<file path="src/rtl/uart_tx_arbiter_if.sv">
`default_nettype none
// ============================================================================
// uart_tx_arbiter_if : client request/ack and TX-core handshake bundle
// Revision 1.0
// ============================================================================
interface uart_tx_arbiter_if #(
   parameter int NUM_REQ = 4
);
   logic [NUM_REQ-1:0]   req_i;
   logic [8*NUM_REQ-1:0] data_i;
   logic [NUM_REQ-1:0]   ack_o;
   logic [NUM_REQ-1:0]   grant_o;
   logic [7:0]           tx_data_o;
   logic                 tx_data_flag_o;
   logic                 tx_busy_i;
   logic                 busy_o;
   logic                 err_timeout_o;

   // master: the clients plus the TX core driving the arbiter
   modport master (
      output req_i, data_i, tx_busy_i,
      input  ack_o, grant_o, tx_data_o, tx_data_flag_o, busy_o, err_timeout_o
   );

   modport slave (
      input  req_i, data_i, tx_busy_i,
      output ack_o, grant_o, tx_data_o, tx_data_flag_o, busy_o, err_timeout_o
   );
endinterface
`default_nettype wire

</file>
<file path="src/rtl/uart_tx_arbiter.sv">
`default_nettype none
// ============================================================================
// uart_tx_arbiter : round-robin sharing of one UART TX core among NUM_REQ clients
// Revision 1.0
// ============================================================================
module uart_tx_arbiter #(
   parameter int NUM_REQ     = 4,
   parameter int GAP_CYC     = 0,
   parameter int TIMEOUT_CYC = 16
) (
   input  wire logic        sys_clk_i,
   input  wire logic        rst_n_i,
   uart_tx_arbiter_if.slave bus
);

   localparam int IDX_W   = (NUM_REQ > 1) ? $clog2(NUM_REQ) : 1;
   localparam int CNT_MAX = (TIMEOUT_CYC > GAP_CYC) ? TIMEOUT_CYC : GAP_CYC;
   localparam int CNT_W   = (CNT_MAX > 1) ? $clog2(CNT_MAX) : 1;

   localparam logic [CNT_W-1:0] TMO_LAST = CNT_W'(TIMEOUT_CYC - 1);
   localparam logic [CNT_W-1:0] GAP_LAST = (GAP_CYC > 0) ? CNT_W'(GAP_CYC - 1) : '0;

   localparam logic [1:0] ST_IDLE      = 2'd0;
   localparam logic [1:0] ST_WAIT_BUSY = 2'd1;
   localparam logic [1:0] ST_WAIT_DONE = 2'd2;
   localparam logic [1:0] ST_GAP       = 2'd3;

   logic [1:0]         state;
   logic [1:0]         state_nx;
   logic [IDX_W-1:0]   last_grant;
   logic [IDX_W-1:0]   cand;
   logic [IDX_W-1:0]   win_idx;
   logic               win_valid;
   logic [NUM_REQ-1:0] win_onehot;
   logic [CNT_W-1:0]   cnt;

   // Search starts just past the previous owner so every client gets a turn.
   always_comb begin
      win_valid = 1'b0;
      win_idx   = last_grant;
      cand      = last_grant;
      for (int i = 1; i <= NUM_REQ; i++) begin
         cand = IDX_W'((int'(last_grant) + i) % NUM_REQ);
         if (!win_valid && bus.req_i[cand]) begin
            win_valid = 1'b1;
            win_idx   = cand;
         end
      end
      win_onehot = NUM_REQ'(1) << win_idx;
   end

   always_comb begin
      state_nx = state;
      case (state)
         ST_IDLE: begin
            if (win_valid) state_nx = ST_WAIT_BUSY;
         end
         ST_WAIT_BUSY: begin
            if (bus.tx_busy_i)         state_nx = ST_WAIT_DONE;
            else if (cnt == TMO_LAST)  state_nx = ST_IDLE;
         end
         ST_WAIT_DONE: begin
            if (!bus.tx_busy_i) state_nx = (GAP_CYC > 0) ? ST_GAP : ST_IDLE;
         end
         ST_GAP: begin
            if (cnt == GAP_LAST) state_nx = ST_IDLE;
         end
         default: state_nx = ST_IDLE;
      endcase
   end

   always_ff @(posedge sys_clk_i) begin
      if (!rst_n_i) begin
         state              <= ST_IDLE;
         last_grant         <= IDX_W'(NUM_REQ - 1);
         cnt                <= '0;
         bus.ack_o          <= '0;
         bus.grant_o        <= '0;
         bus.tx_data_o      <= '0;
         bus.tx_data_flag_o <= 1'b0;
         bus.busy_o         <= 1'b0;
         bus.err_timeout_o  <= 1'b0;
      end else begin
         state              <= state_nx;
         bus.busy_o         <= (state_nx != ST_IDLE);
         bus.ack_o          <= '0;
         bus.tx_data_flag_o <= 1'b0;
         bus.err_timeout_o  <= 1'b0;
         case (state)
            ST_IDLE: begin
               cnt <= '0;
               if (win_valid) begin
                  bus.tx_data_o      <= bus.data_i[{win_idx, 3'b000} +: 8];
                  bus.tx_data_flag_o <= 1'b1;
                  bus.ack_o          <= win_onehot;
                  bus.grant_o        <= win_onehot;
                  last_grant         <= win_idx;
               end
            end
            ST_WAIT_BUSY: begin
               if (bus.tx_busy_i) begin
                  cnt <= '0;
               end else if (cnt == TMO_LAST) begin
                  // TX core never answered: drop the byte, no retry.
                  bus.err_timeout_o <= 1'b1;
                  bus.grant_o       <= '0;
                  cnt               <= '0;
               end else begin
                  cnt <= cnt + CNT_W'(1);
               end
            end
            ST_WAIT_DONE: begin
               cnt <= '0;
               if (!bus.tx_busy_i) bus.grant_o <= '0;
            end
            ST_GAP: begin
               cnt <= (cnt == GAP_LAST) ? '0 : cnt + CNT_W'(1);
            end
            default: cnt <= '0;
         endcase
      end
   end

endmodule
`default_nettype wire

</file>
<file path="src/flat_wrapper.sv">
// flat-port wrapper written by rule: the top's interface ports become plain ports
module uart_tx_arbiter_flat 
#(
   parameter int NUM_REQ     = 4,
   parameter int GAP_CYC     = 0,
   parameter int TIMEOUT_CYC = 16
)
  (sys_clk_i, rst_n_i, bus_req_i, bus_data_i, bus_tx_busy_i, bus_ack_o, bus_grant_o, bus_tx_data_o, bus_tx_data_flag_o, bus_busy_o, bus_err_timeout_o);
  uart_tx_arbiter_if #(.NUM_REQ(NUM_REQ)) bus_i ();
  input  wire logic sys_clk_i;
  input  wire logic rst_n_i;
  input wire logic [$bits(bus_i.req_i)-1:0] bus_req_i;
  input wire logic [$bits(bus_i.data_i)-1:0] bus_data_i;
  input wire logic [$bits(bus_i.tx_busy_i)-1:0] bus_tx_busy_i;
  output wire logic [$bits(bus_i.ack_o)-1:0] bus_ack_o;
  output wire logic [$bits(bus_i.grant_o)-1:0] bus_grant_o;
  output wire logic [$bits(bus_i.tx_data_o)-1:0] bus_tx_data_o;
  output wire logic [$bits(bus_i.tx_data_flag_o)-1:0] bus_tx_data_flag_o;
  output wire logic [$bits(bus_i.busy_o)-1:0] bus_busy_o;
  output wire logic [$bits(bus_i.err_timeout_o)-1:0] bus_err_timeout_o;
  assign bus_i.req_i = bus_req_i;
  assign bus_i.data_i = bus_data_i;
  assign bus_i.tx_busy_i = bus_tx_busy_i;
  assign bus_ack_o = bus_i.ack_o;
  assign bus_grant_o = bus_i.grant_o;
  assign bus_tx_data_o = bus_i.tx_data_o;
  assign bus_tx_data_flag_o = bus_i.tx_data_flag_o;
  assign bus_busy_o = bus_i.busy_o;
  assign bus_err_timeout_o = bus_i.err_timeout_o;
  uart_tx_arbiter #(.NUM_REQ(NUM_REQ), .GAP_CYC(GAP_CYC), .TIMEOUT_CYC(TIMEOUT_CYC)) u_core (.sys_clk_i(sys_clk_i), .rst_n_i(rst_n_i), .bus(bus_i));
endmodule
</file>
<file path="config.mk">
export PLATFORM = ihp-sg13g2
export DESIGN_NAME = uart_tx_arbiter_flat
export DESIGN_NICKNAME = d
export VERILOG_FILES = /design/src/rtl/uart_tx_arbiter_if.sv /design/src/rtl/uart_tx_arbiter.sv /design/src/flat_wrapper.sv
export SDC_FILE = /design/constraint.sdc
export NUM_CORES = 1
export LEC_CHECK = 0
export BUFFER_PORTS_ARGS = -buffer_cell sg13g2_buf_2
export CORE_MARGIN = 30
export CORE_UTILIZATION = 40
export CTS_CLUSTER_DIAMETER = 60
export DETAILED_ROUTE_END_ITERATION = 12
export GPL_ROUTABILITY_DRIVEN = 0
export HOLD_SLACK_MARGIN = 0.15
export PLACE_DENSITY = 0.64
export SETUP_SLACK_MARGIN = 0.5
export SLEW_MARGIN = 10
export SYNTH_ARGS = -nofsm -noshare
export SYNTH_HDL_FRONTEND = slang
export SYNTH_SLANG_ARGS = --single-unit
</file>
<file path="constraint.sdc">
create_clock -name sys_clk_i -period 2.2 [get_ports sys_clk_i]
set_input_delay 0.22 -clock sys_clk_i [delete_from_list [all_inputs] [get_ports sys_clk_i]]
set_output_delay 0.22 -clock sys_clk_i [all_outputs]
set_load 0.05 [all_outputs]
</file>
# Yosys cells after proc, flatten, opt, wreduce, memory -nomap -nowiden
# Cells that the tools add are included.
# W data, S select, Z words.
[word_totals]
reg_bits = 27
inputBits = 39
output_inout_bits = 19
word_cells = 79
[classes]
n_addsub = 5
n_lt_le_gt_ge = 4
n_eq_ne = 8
n_shift = 2
mux = 33
bitwise = 2
n_reduce_logical = 16
[op_table]
columns = ["cell", "n"]
rows = [
  ["$shiftx A32 B6 Y8", 1],
  ["$mux W4", 7],
  ["$pmux W4 S3", 2],
  ["$mux W2", 9],
  ["$lt A2 B3 Y1 const B", 4],
  ["$mux W1", 10],
  ["$bmux W1 S2", 4],
  ["$pmux W2 S4", 1],
  ["$reduce_and A5 Y1", 1],
  ["$add A2 B1 Y2 const B", 2],
  ["$add A2 B2 Y2 const B", 2],
  ["$add A4 B1 Y4 const B", 1],
  ["$eq A2 B2 Y1 const B", 2],
  ["$eq A4 B4 Y1 const B", 1],
  ["$logic_not A4 Y1", 1],
  ["$ne A2 B1 Y1 const B", 2],
  ["$ne A2 B2 Y1 const B", 2],
  ["$reduce_and A2 Y1", 2],
  ["$shl A1 B2 Y4 const A", 1],
  ["$logic_and A1 B1 Y1", 3],
  ["$logic_not A1 Y1", 3],
  ["$reduce_and A3 Y1", 1],
  ["$reduce_bool A3 Y1", 1],
  ["$reduce_or A3 Y1", 1],
  ["other kinds (5)", 6],
]

# Depth between registers and ports, before layout
[logic_depth]
ltp_word = 16
mapped_depth = 8
depth_no_buf = 5

# Worst setup path after synthesis
# Ideal clock, no wire load.
[synth_path]
path_type = "flip-flop to flip-flop"
from = "register u_core.last_grant[1]"
to = "register u_core.bus.tx_data_o[0] (netlist name)"
setup_time_ps = 124
arrival_time_ps = 945
t_required_ps = 2076
setup_slack_ps = 1131
stages_incl_launch_ff = 9
path_buffers = 3
synth_period_minus_slack_ps = 1069
cell_sequence = "dfrbpq_1 > nand2b_1 > a21o_2 > buf_8 > nand3b_1 > buf_4 > buf_8 > a221oi_1 > nor3_1"
[synth_via]
elab_chain_cells = 14
elab_cells_between_ends = 28
cone_classes = "add/sub (4); shift (1); mux (16); reduce/logical (7)"
[synth_lines]
columns = ["item", "line", "source"]
rows = [
  ["start, declared", "uart_tx_arbiter.sv:30", "logic [IDX_W-1:0] last_grant;"],
  ["start signal, assigned", "uart_tx_arbiter.sv:75", "last_grant <= IDX_W'(NUM_REQ - 1);"],
  ["start signal, assigned", "uart_tx_arbiter.sv:97", "last_grant <= win_idx;"],
  ["$add A2 B1 Y2", "uart_tx_arbiter.sv:43", "cand = IDX_W'((int'(last_grant) + i) % NUM_REQ);"],
  ["$bmux W1 S2", "uart_tx_arbiter.sv:44", "if (!win_valid && bus.req_i[cand]) begin"],
  ["$mux W1 (not written as such)", "uart_tx_arbiter.sv:44", ""],
  ["$mux W1", "uart_tx_arbiter.sv:44", ""],
  ["$logic_not A1 Y1", "uart_tx_arbiter.sv:44", ""],
  ["$logic_and A1 B1 Y1", "uart_tx_arbiter.sv:44", ""],
  ["$mux W1", "uart_tx_arbiter.sv:44", ""],
  ["$logic_not A1 Y1", "uart_tx_arbiter.sv:44", ""],
  ["$logic_and A1 B1 Y1", "uart_tx_arbiter.sv:44", ""],
  ["$mux W1", "uart_tx_arbiter.sv:44", ""],
  ["$logic_not A1 Y1", "uart_tx_arbiter.sv:44", ""],
  ["$logic_and A1 B1 Y1", "uart_tx_arbiter.sv:44", ""],
  ["$mux W2 / $mux W1 (equally long branches)", "uart_tx_arbiter.sv:44", ""],
  ["$shiftx A32 B6 Y8 / $reduce_and A2 Y1 (equally long branches)", "n/a", ""],
]
# Parallel ways exist; a longest one is shown, timed or not. The select of a mux whose other input is x is not followed.
# A chain may end at the register's enable or synchronous reset.

# Final worst setup path
[layout_path]
from = "register u_core.last_grant[1]"
to = "register u_core.bus.tx_data_o[0] (netlist name)"
[layout_via]
elab_chain_cells = 14
elab_cells_between_ends = 28
cone_classes = "add/sub (4); shift (1); mux (16); reduce/logical (7)"
[layout_lines]
columns = ["item", "line"]
rows = [
  ["$add A2 B1 Y2", "uart_tx_arbiter.sv:43"],
  ["$bmux W1 S2", "uart_tx_arbiter.sv:44"],
  ["$mux W1 (not written as such)", "uart_tx_arbiter.sv:44"],
  ["$mux W1", "uart_tx_arbiter.sv:44"],
  ["$logic_not A1 Y1", "uart_tx_arbiter.sv:44"],
  ["$logic_and A1 B1 Y1", "uart_tx_arbiter.sv:44"],
  ["$mux W1", "uart_tx_arbiter.sv:44"],
  ["$logic_not A1 Y1", "uart_tx_arbiter.sv:44"],
  ["$logic_and A1 B1 Y1", "uart_tx_arbiter.sv:44"],
  ["$mux W1", "uart_tx_arbiter.sv:44"],
  ["$logic_not A1 Y1", "uart_tx_arbiter.sv:44"],
  ["$logic_and A1 B1 Y1", "uart_tx_arbiter.sv:44"],
  ["$mux W2 / $mux W1 (equally long branches)", "uart_tx_arbiter.sv:44"],
  ["$shiftx A32 B6 Y8 / $reduce_and A2 Y1 (equally long branches)", "n/a"],
]
# Parallel ways exist; a longest one is shown, timed or not. The select of a mux whose other input is x is not followed.

==> impl_metrics.tcl <==
set metrics [dict create \
    period_needed_ns 1.47 \
    areaGrowthSynthToFinish_pct 25.3 \
    wl_metal3_um 3180 \
    dpl_cell_area_um2 3380 \
    first_iter_violations 44 \
    crit_buf_inv 2 \
    insertedDiodeCount 0 \
    ys_ff_latch 27 \
    seq_area_frac_synth 0.480 \
    ioPinCount 58 \
    clockBufferDepth 2 \
    clockRootBuffer "buf_4" \
    avgSynthCellArea_um2 16.9 \
    postCtsSetupBuffers 0 \
    drive_above_1_share 0.264 \
    wl_metal4_um 151 \
    timing.final.crit_share 0.666 \
    ir_worst_vdd_mv 2.43 \
    drv_fanout 0 \
    layout_common_cells "buf_2, dfrbpq_1, tiehi" \
    grt_setup_unrepaired "false" \
    syn_area_um2 2760 \
    cts_buffers 5 \
    grt_pass1_wl_um 9550 \
    insertion_delay_ns 0.19 \
    drt-total-wl_um 6400 \
    setup_ws_ns 0.735 \
    num_tap_cells 0 \
    start_util 0.421 \
    cp_top_family "simple AND/OR/NAND/NOR gates" \
    outcome "finished, final reports clean" \
    path_cells "nand2b_1 -> a21o_2 -> nand3b_1 -> buf_1 -> buf_1 -> a221oi_1 -> nor3_1" \
    grt_max_degree 9 \
    leakage_nw 208 \
    grt_pass1_vias 1509 \
    rows 21 \
    finish.instance_area_um2 3450 \
    worst-setup-path-type "reg2reg" \
    cts_resized 0 \
    slew_headroom 0.882 \
    finClkSkew_ns 0.00298 \
    path_clk_slew_ns 0.05 \
    ys_types 31 \
    crit_path_max_incr_delay_ns 0.27 \
    clkSinkCount 27 \
    routed_via_density 5.46 \
    maxCapViolations 0 \
    critical_path.endpoint_type "flop" \
    routedWlPerCell_um 25.2 \
    cp_common_cell "buf_1" \
    cts-htree-levels 2 \
    synthFlopType "dfrbpq_1" \
    cts_tree "built" \
    crit_slowest_cell "nand3b_1" \
    path_max_fanout 8 \
    grt_use_total 0.0430 \
    tightestPinTransition_ns 0.297 \
    ys_warn_count 1 \
    layout_commonest_cell "buf_2" \
    port_buffers 57 \
    setup_violations 0 \
    finalSetupTns_ns 0 \
    power_density_nw_per_um2 363 \
    ctsHoldBuffers 0 \
    fin_nets 294 \
    remaining_drc_errors 0 \
    antenna_found_initial 0 \
    drt.antenna.violating_nets 0 \
    crit_path_start_kind "flop" \
    synth_cells 163 \
    die_h_um 143 \
    die_area_um2 20500 \
    finalHoldViolCount 0 \
    die-width_um 143 \
    hold_class "in2reg" \
    drt-metal2-wl_um 3070 \
    max_freq_mhz 683 \
    dp_hpwl_um 5390 \
    drt_pass1_iterations 4 \
    vias 1388 \
    drv_slew 0 \
    grt.overflow.total 0 \
    place_ws_ns 0.727 \
    cp.arrival_ns 1.54 \
    design.core.area_um2 6550 \
    required_ns 2.27 \
]
Yosys cell counts (2+ instances only):
master | number | area share
dfrbpq_1 | 27 | 0.48
and2_1 | 17 | 0.056
a221oi_1 | 16 | 0.084
nor3_1 | 15 | 0.049
o21ai_1 | 12 | 0.040
a21oi_1 | 11 | 0.036
nand2b_1 | 10 | 0.033
nand2_1 | 8 | 0.021
inv_1 | 6 | 0.012
nor2_1 | 6 | 0.016
buf_8 | 5 | 0.043
nand3_1 | 4 | 0.013
nand3b_1 | 3 | 0.014
xor2_1 | 3 | 0.016
buf_2 | 2 | 0.0066
buf_4 | 2 | 0.011
or2_1 | 2 | 0.0066
per-layer routing:
metal / share of wire / up-vias / track usage
Metal5: 0 / - / 0
Metal4: 0.024 / 0 / 0.00181
Metal3: 0.50 / 28 / 0.0771
Metal2: 0.48 / 599 / 0.0951
Metal1: - / 761 / -
stage by stage:
step / util / power (mW) / std cells / hold slack (ns)
after global routing: 0.527 / 1.31 / 254 / 0.184
after global placement: 0.515 / 1.08 / 248 / 0.290
after CTS: 0.527 / 1.26 / 254 / 0.188
after floorplan: - / 1.00 / 189 / 0.299
final: 0.527 / 1.25 / 254 / 0.193
after detailed placement: 0.515 / 1.08 / 248 / 0.296
power breakdown:
group | switching [mW] | internal (mW)
Sequential | 0.0230 | 0.732
Clock | 0.0989 | 0.0854
Combinational | 0.203 | 0.110
cell families (layout without fill, tap and decap cells):
group	count (synthesis)	after routing	synth area share
AOI/OAI and AO/OA	42	42	0.174
buffers and inverters	16	81	0.0744
DFF	27	27	0.480
xor gates and xnor gates	4	4	0.0211
other	1	27	0.00263
and+or+nand+nor	73	73	0.248
final timing paths:
| check | startpoint | to | slack [ns] | depth (start not counted) |
|---|---|---|---|---|
| worst max-delay path | u_core.last_grant[1] | u_core.bus.tx_data_o[0] | 0.73 | 7 |
| worst max register to register | u_core.last_grant[1] | u_core.bus.tx_data_o[0] | 0.73 | 7 |
| worst min register to register | u_core.bus.grant_o[2] | u_core.bus.grant_o[2] | 0.31 | 2 |
| worst min-delay path | rst_n_i | u_core.bus.err_timeout_o | 0.19 | 2 |
cell type report:
class,count,area (um^2)
inverter,6,32.7
multi-input combinational,119,1220
fill,389,3100
clock buffer,5,72.6
timing repair buffer,69,604
tie,27,196
sequential,27,1320
clock inverter,1,5.44
worst reg2reg max path, delay by kind of cell (launching register included):
| kind | cells | stage delay [ns] |
|---|---|---|
| DFF | 1 | 0.26 |
| and+or+nand+nor | 3 | 0.44 |
| buffers and inverters | 2 | 0.33 |
| AOI/OAI and AO/OA | 2 | 0.30 |
flip-flops by register name, summed over array words and instances, names as in the netlist:
| name | flops |
|---|---|
| u_core.bus.busy_o | 1 |
| u_core.cnt | 4 |
| u_core.bus.ack_o | 4 |
| u_core.state | 2 |
| u_core.bus.grant_o | 4 |
| u_core.last_grant | 2 |
| u_core.bus.tx_data_o | 8 |
| u_core.bus.tx_data_flag_o | 1 |
| u_core.bus.err_timeout_o | 1 |
No activity file was read; power rests on OpenSTA's default activity.
